<file path="src/rtl/elevator_pkg.sv">
// Shared types for the elevator controller: FSM state encoding, direction constants
// and floor mask helpers sized for the largest supported building (16 floors).
package elevator_pkg;

  localparam int MAX_FLOORS = 16;

  typedef enum logic [1:0] {
    IDLE      = 2'd0,
    MOVE_UP   = 2'd1,
    MOVE_DOWN = 2'd2,
    DOOR_OPEN = 2'd3
  } state_t;

  localparam logic DIR_UP   = 1'b1;
  localparam logic DIR_DOWN = 1'b0;

  // Bits strictly above idx; the double shift lets idx=15 wrap cleanly to an empty mask.
  function automatic logic [MAX_FLOORS-1:0] above_mask(input logic [3:0] idx);
    return ~(((16'd1 << idx) << 1) - 16'd1);
  endfunction

  function automatic logic [MAX_FLOORS-1:0] below_mask(input logic [3:0] idx);
    return (16'd1 << idx) - 16'd1;
  endfunction

endpackage

</file>
<file path="src/rtl/elevator_tick_gen.sv">
// Free-running motion tick: one-cycle pulse every TICK_DIV clk cycles, the first one
// on the TICK_DIV-th rising edge after reset release; never stalls.
module elevator_tick_gen #(
  parameter int TICK_DIV = 16777216
) (
  input  logic clk,
  input  logic rst,
  output logic tick
);

  localparam int CW = $clog2(TICK_DIV);
  localparam logic [CW-1:0] LAST = CW'(TICK_DIV - 1);

  logic [CW-1:0] r_cnt;
  logic          w_wrap;

  assign w_wrap = (r_cnt == LAST);
  assign tick   = w_wrap;

  always_ff @(posedge clk or posedge rst) begin
    if (rst) begin
      r_cnt <= '0;
    end else if (w_wrap) begin
      r_cnt <= '0;
    end else begin
      r_cnt <= r_cnt + CW'(1);
    end
  end

endmodule

</file>
<file path="src/rtl/elevator_controller.sv">
// SCAN elevator controller: latches floor calls, moves one floor per tick, holds the door
// for DOOR_TICKS ticks. Outputs registered, decisions take effect on the edge a call arrives.
module elevator_controller
  import elevator_pkg::*;
#(
  parameter int N_FLOORS   = 8,
  parameter int TICK_DIV   = 16777216,
  parameter int DOOR_TICKS = 2
) (
  input  logic                        clk,
  input  logic                        rst,
  input  logic [N_FLOORS-1:0]         call_req,
  output logic [N_FLOORS-1:0]         floor_oh,
  output logic [$clog2(N_FLOORS)-1:0] floor_bin,
  output logic                        dir_up,
  output logic                        moving,
  output logic                        door_open,
  output logic [N_FLOORS-1:0]         pending
);

  localparam int FW = $clog2(N_FLOORS);
  localparam int DW = (DOOR_TICKS > 1) ? $clog2(DOOR_TICKS) : 1;
  localparam logic [FW-1:0] TOP_FLOOR = FW'(N_FLOORS - 1);
  localparam logic [DW-1:0] DOOR_LAST = DW'(DOOR_TICKS - 1);

  state_t              r_state;
  logic [FW-1:0]       r_cur;
  logic                r_dir_up;
  logic                r_moving;
  logic                r_door_open;
  logic [N_FLOORS-1:0] r_pending;
  logic [N_FLOORS-1:0] r_floor_oh;
  logic [DW-1:0]       r_door_cnt;

  logic                w_tick;
  logic [N_FLOORS-1:0] w_req;
  logic [FW-1:0]       w_cur_up;
  logic [FW-1:0]       w_cur_dn;
  logic                w_above;
  logic                w_below;
  logic                w_above_up;
  logic                w_below_dn;

  state_t              w_state_n;
  logic [FW-1:0]       w_cur_n;
  logic                w_dir_n;
  logic [DW-1:0]       w_door_cnt_n;
  logic [N_FLOORS-1:0] w_pending_n;
  logic [N_FLOORS-1:0] w_oh_n;

  elevator_tick_gen #(
    .TICK_DIV (TICK_DIV)
  ) u_tick_gen (
    .clk  (clk),
    .rst  (rst),
    .tick (w_tick)
  );

  // Calls arriving this edge count as outstanding so they can be acted on immediately.
  assign w_req    = r_pending | call_req;
  assign w_cur_up = r_cur + FW'(1);
  assign w_cur_dn = r_cur - FW'(1);

  assign w_above    = |(w_req & N_FLOORS'(above_mask(4'(r_cur))));
  assign w_below    = |(w_req & N_FLOORS'(below_mask(4'(r_cur))));
  assign w_above_up = |(w_req & N_FLOORS'(above_mask(4'(w_cur_up))));
  assign w_below_dn = |(w_req & N_FLOORS'(below_mask(4'(w_cur_dn))));

  always_comb begin
    w_state_n    = r_state;
    w_cur_n      = r_cur;
    w_dir_n      = r_dir_up;
    w_door_cnt_n = r_door_cnt;
    w_pending_n  = w_req;

    case (r_state)
      IDLE: begin
        if (w_req[r_cur]) begin
          w_state_n    = DOOR_OPEN;
          w_door_cnt_n = '0;
        end else if ((r_dir_up == DIR_UP) && w_above) begin
          w_state_n = MOVE_UP;
        end else if ((r_dir_up == DIR_DOWN) && w_below) begin
          w_state_n = MOVE_DOWN;
        end else if (w_above) begin
          w_dir_n   = DIR_UP;
          w_state_n = MOVE_UP;
        end else if (w_below) begin
          w_dir_n   = DIR_DOWN;
          w_state_n = MOVE_DOWN;
        end
      end

      MOVE_UP: begin
        if (r_cur == TOP_FLOOR) begin
          w_state_n = IDLE;
        end else if (w_tick) begin
          w_cur_n = w_cur_up;
          if (w_req[w_cur_up]) begin
            w_state_n    = DOOR_OPEN;
            w_door_cnt_n = '0;
          end else if (!w_above_up) begin
            w_state_n = IDLE;
          end
        end
      end

      MOVE_DOWN: begin
        if (r_cur == '0) begin
          w_state_n = IDLE;
        end else if (w_tick) begin
          w_cur_n = w_cur_dn;
          if (w_req[w_cur_dn]) begin
            w_state_n    = DOOR_OPEN;
            w_door_cnt_n = '0;
          end else if (!w_below_dn) begin
            w_state_n = IDLE;
          end
        end
      end

      DOOR_OPEN: begin
        // A fresh call for this floor keeps the door open rather than re-queueing it.
        if (call_req[r_cur]) begin
          w_door_cnt_n = '0;
        end else if (w_tick) begin
          if (r_door_cnt == DOOR_LAST) begin
            w_state_n = IDLE;
          end else begin
            w_door_cnt_n = r_door_cnt + DW'(1);
          end
        end
      end

      default: begin
        w_state_n = IDLE;
      end
    endcase

    if (w_state_n == DOOR_OPEN) begin
      w_pending_n[w_cur_n] = 1'b0;
    end
  end

  assign w_oh_n = N_FLOORS'(1) << w_cur_n;

  always_ff @(posedge clk or posedge rst) begin
    if (rst) begin
      r_state     <= IDLE;
      r_cur       <= '0;
      r_dir_up    <= DIR_UP;
      r_moving    <= 1'b0;
      r_door_open <= 1'b0;
      r_pending   <= '0;
      r_floor_oh  <= N_FLOORS'(1);
      r_door_cnt  <= '0;
    end else begin
      r_state     <= w_state_n;
      r_cur       <= w_cur_n;
      r_dir_up    <= w_dir_n;
      r_moving    <= (w_state_n == MOVE_UP) || (w_state_n == MOVE_DOWN);
      r_door_open <= (w_state_n == DOOR_OPEN);
      r_pending   <= w_pending_n;
      r_floor_oh  <= w_oh_n;
      r_door_cnt  <= w_door_cnt_n;
    end
  end

  assign floor_oh  = r_floor_oh;
  assign floor_bin = r_cur;
  assign dir_up    = r_dir_up;
  assign moving    = r_moving;
  assign door_open = r_door_open;
  assign pending   = r_pending;

endmodule

</file>
<file path="config.mk">
export PLATFORM = asap7
export DESIGN_NAME = elevator_controller
export DESIGN_NICKNAME = d
export VERILOG_FILES = /design/src/rtl/elevator_pkg.sv /design/src/rtl/elevator_tick_gen.sv /design/src/rtl/elevator_controller.sv
export SDC_FILE = /design/constraint.sdc
export NUM_CORES = 1
export LEC_CHECK = 0
export BUFFER_PORTS_ARGS = -buffer_cell BUFx2_ASAP7_75t_R
export CORE_MARGIN = 1
export CORE_UTILIZATION = 40
export CORNER = TC
export DETAILED_ROUTE_END_ITERATION = 6
export GPL_TIMING_DRIVEN = 0
export PLACE_DENSITY = 0.6
export SLEW_MARGIN = 30
export SYNTH_ARGS = -nofsm -noshare
export SYNTH_HDL_FRONTEND = slang
export SYNTH_SLANG_ARGS = --single-unit
</file>
<file path="constraint.sdc">
# times in ps, capacitances in fF
create_clock -name clk -period 585 [get_ports clk]
set_input_delay 87.75 -clock clk [delete_from_list [all_inputs] [get_ports clk]]
set_output_delay 87.75 -clock clk [all_outputs]
set_load 2 [all_outputs]
</file>
---- Yosys cells after proc, flatten, opt, wreduce, memory -nomap -nowiden ----
Cells that the tools add are included.
cells by class
  add/subtract/negate cells ............... 8
  multipliers ............................. 0
  div/mod/pow operators ................... 0
  magnitude comparators ................... 5
  equal/unequal tests ..................... 16
  shifts and indexed selects .............. 4
  muxes and demuxes ....................... 47
  bitwise logic cells ..................... 13
  reduce and logical (&&, ||, !) cells .... 13
operators by type and width
  kind                     count
  $and A8 B8 Y8            5
  $mux W2                  16
  $reduce_or A8 Y1         4
  $sub A8 B1 Y8 const B    4
  $add A24 B1 Y24 const B  1
  $eq A24 B24 Y1 const B   1
  $mux W24                 1
  $not A8 Y8               3
  $shl A1 B3 Y8 const A    3
  $mux W1                  17
  $lt A3 B4 Y1 const B     4
  $bmux W1 S3              4
  $mux W3                  4
  $ne A2 B2 Y1 const B     5
  $eq A2 B2 Y1 const B     4
  $mux W8                  1
  $or A8 B8 Y8             1
  $pmux W2 S4              1
  $reduce_and A8 Y1        1
  $shl A1 B3 Y7 const A    1
  $pmux W3 S2              1
  $reduce_and A5 Y1        1
  $eq A2 B1 Y1 const B     2
  $ne A2 B1 Y1 const B     2
  14 further kinds         19
word-level totals
  register bits ........................... 49
  bits in latches ......................... 0
  bits in writable memories ............... 0
  memory bits (read-only) ................. 0
  input bits .............................. 10
  output and inout port bits .............. 22
  memories kept ........................... 0

---- Logic depth before layout (Yosys ltp) ----
Gate-level depths: netlist of the first run.
  depth after elaboration ................. 13
  gate-level depth with buffers ........... 10
  depth with buffers taken out ............ 8

---- Hierarchy ----
From an unflattened synthesis of the first run, not the netlist that was laid out.
second synthesis, totals
  cell total of the unflattened synthesis .. 340
  area, all modules ....................... 47.589 um2
by module, submodules not included
  module               instances  cells each  area an instance (um2)  seq. area each (um2)
  elevator_controller  1          259         32.076                  9.477
  elevator_tick_gen    1          81          15.513                  9.098

---- Worst setup path after synthesis of the first run ----
No wires, ideal clock.
  kind .................................... reg-to-reg
  start ................................... reg u_tick_gen.r_cnt[0]
  end ..................................... reg r_pending[6] (netlist: pending[6])
  setup time .............................. 19.2 ps
  data arrival time ....................... 402.5 ps
  required time ........................... 565.8 ps
  path slack .............................. 163.3 ps
  stages on the path, launching flop included .. 11
  buffers on the path ..................... 2
  period minus slack after synthesis ...... 421.7 ps
  path through ............................ DFFASRHQNx1 OR5x1 BUFx3 OR4x1 BUFx6f OR3x1 OR3x1 AOI221x1 INVx4 NAND3x1 OA31x2
between the ends
  cells in the longest elaborated chain, start to end .. 11
  elaborated cells between the ends (all ways) .. 22
  classes of those cells .................. order compare (2); eq/ne (2); mux (15); bitwise (2); reduce/logical (1)
ends and longest elaborated chain
  element                                                                    RTL line                                               RTL
  start, declared                                                            elevator_tick_gen.sv:14                                logic [CW-1:0] r_cnt;
  start signal, assigned                                                     elevator_tick_gen.sv:26                                r_cnt <= r_cnt + CW'(1);
  $eq A24 B24 Y1 (*)                                                         elevator_tick_gen.sv:17                                assign w_wrap = (r_cnt == LAST);
  $mux W3, on equally long branches                                          elevator_controller.sv:111, elevator_controller.sv:97
  $mux W3, on equally long branches                                          elevator_controller.sv:109, elevator_controller.sv:95
  $pmux W3 S2 (*)                                                            elevator_controller.sv:76                              case (r_state)
  via w_cur_n[2]                                                             elevator_controller.sv:45                              logic [FW-1:0] w_cur_n;
  $lt A3 B4 Y1 (not written as such) / $ge A3 B1 Y1 (equally long branches)  elevator_controller.sv:141                             w_pending_n[w_cur_n] = 1'b0;
  $logic_and A1 B1 Y1 (not written as such)                                  elevator_controller.sv:141
  $mux W1 (not written as such)                                              elevator_controller.sv:141
  $demux W1 S3 (*)                                                           elevator_controller.sv:141
  $not A8 Y8 (no source line) (*)                                            -
  $and A8 B8 Y8 (no source line) (*)                                         -
  $mux W8 (*)                                                                elevator_controller.sv:140                             if (w_state_n == DOOR_OPEN) begin
  via w_pending_n[6]                                                         elevator_controller.sv:48                              logic [N_FLOORS-1:0] w_pending_n;
  end signal, assigned                                                       elevator_controller.sv:163                             r_pending <= w_pending_n;
  end, declared                                                              elevator_controller.sv:31                              logic [N_FLOORS-1:0] r_pending;
Mark *: on every way through the listed nets, which the timed path passes. The rest lies on a longest branch.
A chain may end at the register's enable or synchronous reset.

---- Worst setup path in the final report of the first run ----
  start ................................... reg u_tick_gen.r_cnt[0]
  end ..................................... reg r_pending[3] (netlist: pending[3])
Same word-level chain as after synthesis.

==> qor.yml, run 1 <==
status: "completed"
tns_ps: 0
path_cells: "OR5x1, BUFx3, OR4x1, BUFx6f, OR3x1, OA21x2, AOI221x1, INVx2, NAND3x1, OA31x2"
synthDistinctLibCells: 37
post-route-min-period_ps: 463
ys_top_cells_by_count: "DFFASRHQNx1, INVx1, AND3x1"
cp-start-kind: "register"
hold_buffers: 0
post-route-cell-area_um2: 55.5
crit_path_top_delay_cell: "DFFASRHQNx1"
yosysTopAreaCell: "DFFASRHQNx1"
end_kind: "register"
finalHoldViolations: 0
clock_latency_ps: 60
leakage_nw: 46.5
synth.most_common_cell: "DFFASRHQNx1"
port_buffers: 31
post-cts-setup-buffers: 0
min_period_over_period: 0.791
netlist_area_um2: 47.4
grt_max_degree: 22
nets: 437
cts.sinks: 49
fmax_ghz: 2.16
first_iter_violations: 101
required_ps: 627
seq_power_share: 0.463
worst_pin_slew_ps: 114
globalplace.congestion: 0.598
drt_wl_total_um: 972
cts.path.max_buffers: 2
ys_ff_latch: 49
worst-path-buf-inv: 3
ctsHtreeMaxLevel: 2
die-width_um: 12.9
switchingPower_uw: 40.0
grt_pass1_vias: 3185
whs_ps: 33.3
grt_pass1_wl_um: 1580
drt.antenna.violating_nets: 0
synth_ff_type: "DFFASRHQNx1"
core_um2: 117
grt_usage: 0.0737
worstPathArrival_ps: 505
setup_viol: 0
power_frac_comb: 0.073
clockPowerShare: 0.464
synth_top_area_frac: 0.392
max_stage_delay_ps: 80
placed_area_um2: 54.6
start_util: 0.404
ys_warn_count: 1
drc: 0
worstHoldPathType: "input pin to asynchronous set/reset pin"
wl_per_cell_um: 1.91
cts_resized: 0
finalMaxSlewViolations: 0
rows: 40
diodes: 0
critPathKind: "register to register"
clock_skew_ps: 4.64
fin_util: 0.474
clk_pin_slew_worst_paths_ps: 29
ys_async_sr_fraction: 1.00
slew_headroom: 0.642
synth_area_per_cell_um2: 0.140
p_per_area_nw_per_um2: 2430
maxCapViolCount: 0
cts_tree: "done"
vdd.ir_drop.worst_mv: 1.32
intPower_uw: 94.8
first_pass_iters: 4
cts_buffers: 5
route.vias.total: 3428
io_pins: 32
area_growth_syn_to_layout_pct: 17.3
viasPerCell: 6.75
die_area_um2: 166
crit_family: "simple AND/OR/NAND/NOR gates"
syn_inst: 339
seq_area_frac_synth: 0.392
dpl.hpwl_um: 750
swShare: 0.297
synthTopCellsByArea: "DFFASRHQNx1, AND3x1, XOR2x2"
cts_root_buffer: "BUFx4"
worstPathMaxFanout: 10
grt_overflow_total: 0
die_h_um: 12.9
rsz0062_at_grt: "no"
drive_above_1_share: 0.315
==> final timing paths <==
| check | from | to | slack [ps] | cells after the start |
|---|---|---|---|---|
| setup reg to reg | u_tick_gen.r_cnt[0]$_DFF_PP0_ | pending[3]$_DFF_PP0_ | 122 | 10 |
| hold reg to reg | u_tick_gen.r_cnt[15]$_DFF_PP0_ | u_tick_gen.r_cnt[15]$_DFF_PP0_ | 57 | 1 |
| hold / removal | rst | door_open$_DFF_PP0_ | 33 | 2 |
| min in group clk | u_tick_gen.r_cnt[15]$_DFF_PP0_ | u_tick_gen.r_cnt[15]$_DFF_PP0_ | 57 | 1 |
| max in group asynchronous | rst | floor_oh[0]$_DFF_PP1_ | 471 | 3 |
| setup / recovery | u_tick_gen.r_cnt[0]$_DFF_PP0_ | pending[3]$_DFF_PP0_ | 122 | 10 |
==> placed cells by master (no fill, tap or decap), types with 3 or more instances in the layout <==
cell type,instances
OR3x1,21
AO221x1,4
TIEHIx1,49
AND2x2,15
AND4x1,8
XNOR2x2,4
DFFASRHQNx1,49
AO22x1,3
BUFx2,49
AND3x1,24
AO21x1,16
OA31x2,9
AO32x1,4
INVx1,43
OR5x1,6
AOI221x1,4
NAND3x1,4
OR2x2,9
NOR2x1,10
OAI21x1,13
AOI21x1,4
OA21x2,15
NOR3x1,3
NAND2x1,16
OR4x1,8
XOR2x2,13
BUFx4,5
==> cells by family after synthesis <==
family | count (synthesis) | synth area share
compound gates | 81 | 0.222
simple gates | 125 | 0.251
flops | 49 | 0.392
buf+inv | 66 | 0.0764
other cells | 1 | 0.000924
xor+xnor | 17 | 0.0576
==> per-stage QoR <==
| stage | setup WS, ps | instances | power (mW) |
|---|---|---|---|
| floorplan | 163 | 387 | 0.0712 |
| global placement | 129 | 498 | 0.0735 |
| detailed placement | 130 | 500 | 0.0744 |
| CTS | 125 | 508 | 0.136 |
| global route | 108 | 508 | 0.140 |
| finish | 122 | 508 | 0.135 |
==> final cells by class <==
cell class	instances	area, um^2
sequential	49	18.6
clock inverter	1	0.102
inverter	46	2.08
buffer	20	1.55
timing repair buffer	33	2.76
clock buffer	7	0.889
fill	633	61.7
multi-input combinational	223	25.1
tie	49	2.14
tap	80	2.33
==> metal layers <==
metal,wire length [um],part of all wire,vias up,global-route usage
M5,32,0.033,0,0.0232
M6,0,0,0,0
M4,81,0.083,29,0.0198
M7,0,0,-,0
M2,389,0.40,1900,0.176
M3,470,0.48,189,0.142
M1,-,-,1310,-
==> flip-flops by register name, indices dropped and copies added (netlist names) <==
register,cells
u_tick_gen.r_cnt,24
floor_oh,8
pending,8
floor_bin,3
r_state,2
dir_up,1
door_open,1
moving,1
r_door_cnt,1
==> power groups by stage <==
stage                     Sequential (mW)  Combinational, mW  Clock, mW
final                              0.0625            0.00983     0.0625
after global routing               0.0624             0.0105     0.0665
after CTS                          0.0625            0.00975     0.0636
after detailed placement           0.0647            0.00973          0
after global placement             0.0648            0.00869          0
after floorplan                    0.0648            0.00641          0
Power figures use the tool's default switching activity.
==> run 2: changes to the inputs <==
clock period = 430 ps   (was 585 ps; I/O delays follow)
==> run 2 against run 1 <==
  * Clock-buffer cell count unchanged
  * Clock power increased by 36%
  * Register-to-register slack got worse by 110 ps
  * Die area unchanged
  * Non-clock buffer count increased by 7
  * Total power increased by 36%
  * Routed wire length increased by 1.1%
  * Flip-flop and latch count unchanged
  * Utilization increased by 0.75 points
  * Critical endpoint is now pending[1]$_DFF_PP0_
  * Largest power group is now clock
==> qor.yml, run 2 (synthesis gave the netlist of run 1 again) <==
worst-path-buf-inv: 3
cts_tree: "done"
power_frac_comb: 0.073
post-route-min-period_ps: 413
end_kind: "register"
worstPathArrival_ps: 455
viasPerCell: 6.71
switchingPower_uw: 54.6
p_per_area_nw_per_um2: 3250
worstPathMaxFanout: 10
cts.path.max_buffers: 2
grt_usage: 0.0742
top_register: "u_tick_gen.r_cnt"
maxCapViolCount: 0
worstHoldPathType: "input pin to asynchronous set/reset pin"
path_cells: "OR5x1, BUFx3, OR4x1, BUFx3, NOR3x2, AO32x1, AO221x1, BUFx2, OR3x1, OA31x2"
fin_util: 0.481
path_common_cell: "BUFx3"
finalMaxSlewViolations: 0
min_period_over_period: 0.960
final_cells: 515
start_util: 0.404
rsz0062_at_grt: "no"
die_area_um2: 166
area_growth_syn_to_layout_pct: 19.1
fmax_ghz: 2.42
dp_slack_ps: -24.8
grt_max_degree: 22
required_ps: 473
largest_reg_flops: 24
clockPowerShare: 0.464
wl_per_cell_um: 1.91
drive_above_1_share: 0.329
status: "completed"
io_pins: 32
grt_overflow_total: 0
reg2reg_depth: 10
r2r_slack_ps: 17
ctsHtreeMaxLevel: 2
globalplace.congestion: 0.598
critPathKind: "register to register"
crit_path_top_delay_cell: "DFFASRHQNx1"
leakage_nw: 48.5
first_pass_iters: 4
nets: 444
grt_pass1_vias: 3220
max_stage_delay_ps: 67
clk_pin_slew_worst_paths_ps: 29
drt_wl_total_um: 983
r2r-start: "u_tick_gen.r_cnt[4]$_DFF_PP0_"
rows: 40
diodes: 0
cts_root_buffer: "BUFx4"
worst_pin_slew_ps: 82.2
drc: 0
setup_ws_ps: 17.3
setup_viol: 0
vdd.ir_drop.worst_mv: 1.80
dpl.hpwl_um: 750
layout_common_cells: "DFFASRHQNx1, TIEHIx1, BUFx2, INVx1, AND3x1"
slew_headroom: 0.743
fillers: 633
first_iter_violations: 108
route.vias.total: 3455
port_buffers: 31
cts_buffers: 5
swShare: 0.297
crit_family: "simple AND/OR/NAND/NOR gates"
die-width_um: 12.9
core_um2: 117
intPower_uw: 129
cts.sinks: 49
cp-start-kind: "register"
clock_skew_ps: 4.54
die_h_um: 12.9
drt.antenna.violating_nets: 0
grt_pass1_wl_um: 1600
finalHoldViolations: 0
seq_power_share: 0.463
timing.rr.end: "pending[1]$_DFF_PP0_"
dp.cells: 500
clock_latency_ps: 60
-- run 2: how the worst max path moves through the flow --
stage,startpoint,slack [ps],depth (start not counted),to
final,u_tick_gen.r_cnt[4]$_DFF_PP0_,17,10,pending[1]$_DFF_PP0_
after global placement,u_tick_gen.r_cnt[0]$_DFF_PP0_,-26,10,pending[3]$_DFF_PP0_
after CTS,u_tick_gen.r_cnt[2]$_DFF_PP0_,0.3,11,pending[6]$_DFF_PP0_
after floorplan,u_tick_gen.r_cnt[0]$_DFF_PP0_,8,10,pending[6]$_DFF_PP0_
after global routing,floor_bin[1]$_DFF_PP0_,5,9,pending[2]$_DFF_PP0_
after detailed placement,u_tick_gen.r_cnt[0]$_DFF_PP0_,-25,10,pending[6]$_DFF_PP0_
-- run 2: worst register-to-register path, delay by kind of cell, from the launching register on --
kind | cells | stage delay (ps)
simple gates | 4 | 152
flops | 1 | 67
buf+inv | 3 | 89
compound gates | 3 | 89
-- run 2: routing by layer --
layer	GRT usage	wire, um
M4	0.0198	80
M3	0.144	478
M6	0	0
M2	0.177	392
M7	0	0
M5	0.0232	32
-- run 2: final cells by class --
cell class,instances,area (um^2),area share
Sequential cell,49,18.6,0.329
Tap cell,80,2.33,0.0413
Buffer,20,1.56,0.0276
Clock inverter,1,0.102,0.00181
Clock buffer,7,0.889,0.0158
Multi-Input combinational cell,223,25.3,0.448
Tie cell,49,2.14,0.0380
Inverter,46,2.08,0.0370
Timing Repair Buffer,40,3.48,0.0618
-- run 2: stage by stage --
step | power (mW) | setup TNS, ps | area, um^2 | hold slack, ps
5_1_grt | 0.190 | 0 | 56.4 | 9.64
2_1_floorplan | 0.0968 | 0 | 49.5 | 55.2
3_3_place_gp | 0.100 | -166 | 54.0 | 57.7
4_1_cts | 0.185 | 0 | 56.2 | 9.76
3_5_place_dp | 0.101 | -167 | 54.6 | 57.7
6_report | 0.184 | 0 | 56.4 | 9.85
-- run 2: power groups by stage --
stage	Clock (mW)	Sequential [mW]	Combinational, mW
3_3_place_gp	0	0.0882	0.0118
2_1_floorplan	0	0.0881	0.00870
4_1_cts	0.0866	0.0850	0.0133
5_1_grt	0.0905	0.0849	0.0143
6_report	0.0852	0.0850	0.0134
3_5_place_dp	0	0.0880	0.0132
-- run 2: what timing repair did --
action                                  in CTS  in global routing
pin swaps                                    0                  1
endpoints found under the setup margin      12                 11
hold buffers                                 0                  0
resized for setup                            2                  0
setup buffers                                4                  3
==> run 3: changes to the inputs <==
HOLD_SLACK_MARGIN = 15.0   (was unset)
==> run 3 against run 2 <==
  * Global-route usage unchanged
  * Total power about the same
  * Utilization increased by 0.062 points
  * Clock skew increased by 0.17 ps
  * Clock-buffer cell count unchanged
  * Sequential share of layout area about the same
  * Sequential power about the same
  * Cell area increased by 0.13%
  * First-iteration DRC count decreased by 19%
==> qor.yml, run 3 (synthesis gave the netlist of run 1 again) <==
clk_pin_slew_worst_paths_ps: 29
diodes: 0
finalPower_uw: 184
finalMaxSlewViolations: 0
required_ps: 473
min_period_over_period: 0.960
top_register: "u_tick_gen.r_cnt"
drc: 0
start_util: 0.404
globalplace.congestion: 0.598
finalHoldViolations: 0
viasPerCell: 6.67
setup_viol: 0
multi_input_area_um2: 25.3
cts_tree: "done"
dp.cells: 500
clock_latency_ps: 60
cts_buffers: 5
regArea_um2: 18.6
reg2reg_depth: 9
m2Wirelength_um: 384
maxCapViolCount: 0
wl_per_cell_um: 1.90
largest_reg_flops: 24
first_pass_iters: 4
core_um2: 117
clock_skew_ps: 4.70
slew_headroom: 0.746
critPathKind: "register to register"
r2r_slack_ps: 17
grt_pass1_wl_um: 1600
worstHoldPathType: "input pin to asynchronous set/reset pin"
cts.path.max_buffers: 2
layout_common_cells: "BUFx2, DFFASRHQNx1, TIEHIx1, INVx1, AND3x1"
post-route-min-period_ps: 413
ctsHtreeMaxLevel: 2
timing.rr.end: "pending[4]$_DFF_PP0_"
rsz0062_at_grt: "no"
dpl.hpwl_um: 750
drt.antenna.violating_nets: 0
drive_above_1_share: 0.330
io_pins: 32
worst_pin_slew_ps: 81.2
fillers: 634
post-route-cell-area_um2: 56.5
placed_area_um2: 54.6
cp-start-kind: "register"
wl_m4_um: 88
drt_wl_total_um: 981
leakage_nw: 48.6
grt_overflow_total: 0
route.m3.wl_um: 476
route.vias.total: 3443
first_iter_violations: 88
worstPathArrival_ps: 456
r2r-start: "floor_bin[1]$_DFF_PP0_"
nets: 445
grt_pass1_vias: 3220
end_kind: "register"
status: "completed"
die_h_um: 12.9
fin_util: 0.482
cts_root_buffer: "BUFx4"
grt_usage: 0.0742
die_area_um2: 166
cts.sinks: 49
port_buffers: 31
worstPathMaxFanout: 10
vdd.ir_drop.worst_mv: 1.79
rows: 40
die-width_um: 12.9
grt_max_degree: 22
area_growth_syn_to_layout_pct: 19.3
final_cells: 516
fmax_ghz: 2.42
p_per_area_nw_per_um2: 3250
==> run 3: cell types whose count changed in the layout (fill, tap and decap cells not counted) <==
cell   delta
BUFx2     +1
==> run 3: worst max-delay path by stage <==
stage                                 endpoint                     startpoint  slack (ps)
after floorplan           pending[6]$_DFF_PP0_  u_tick_gen.r_cnt[0]$_DFF_PP0_           8
after global placement    pending[3]$_DFF_PP0_  u_tick_gen.r_cnt[0]$_DFF_PP0_         -26
after detailed placement  pending[6]$_DFF_PP0_  u_tick_gen.r_cnt[0]$_DFF_PP0_         -25
after CTS                 pending[6]$_DFF_PP0_  u_tick_gen.r_cnt[2]$_DFF_PP0_         0.3
after global routing      pending[2]$_DFF_PP0_         floor_bin[1]$_DFF_PP0_           5
final                     pending[4]$_DFF_PP0_         floor_bin[1]$_DFF_PP0_          17
==> run 3: cell type report <==
type,instances,share of cell area
tap,80,0.0413
sequential,49,0.329
clock inverter,1,0.00181
inverter,46,0.0369
buffer,20,0.0276
tie,49,0.0379
timing repair buffer,41,0.0630
clock buffer,7,0.0157
multi-input combinational,223,0.447
==> run 3: what timing repair did <==
item / in CTS / in global routing
hold endpoints to repair: 10 / 0
setup buffers: 4 / 3
hold buffers: 1 / 0
gates resized for setup: 2 / 0
pin swaps: 0 / 1
endpoints found under the setup margin: 12 / 11
==> run 3: routing by layer <==
metal	share of wire	vias up	track usage
M2	0.39	1883	0.177
M3	0.49	207	0.144
M6	0	0	0
M7	0	-	0
M4	0.090	28	0.0198
M1	-	1325	-
M5	0.033	0	0.0232
==> run 3: critical path, stage by stage (launching register included) <==
cell         delay [ps]
DFFASRHQNx1          79
BUFx2                46
BUFx2                42
OR3x1                33
AO222x2              46
AOI221x1             18
OA221x2              25
AND3x1               32
BUFx3                35
OA31x2               35
==> run 3: metrics by stage <==
| step | hold slack, ps | worst slack (ps) | TNS, ps |
|---|---|---|---|
| detailed placement | 57.7 | -24.8 | -167 |
| CTS | 26.6 | 0.325 | 0 |
| global route | 26.7 | 4.84 | 0 |
| global placement | 57.7 | -25.7 | -166 |
| finish | 26.8 | 17.1 | 0 |
| floorplan | 55.2 | 8.29 | 0 |
==> run 3: where the power goes <==
group | internal, mW | switching (mW)
Sequential | 0.0850 | 0.000000000000000169
Clock | 0.0402 | 0.0450
Combinational | 0.00392 | 0.00955
Total | 0.129 | 0.0545
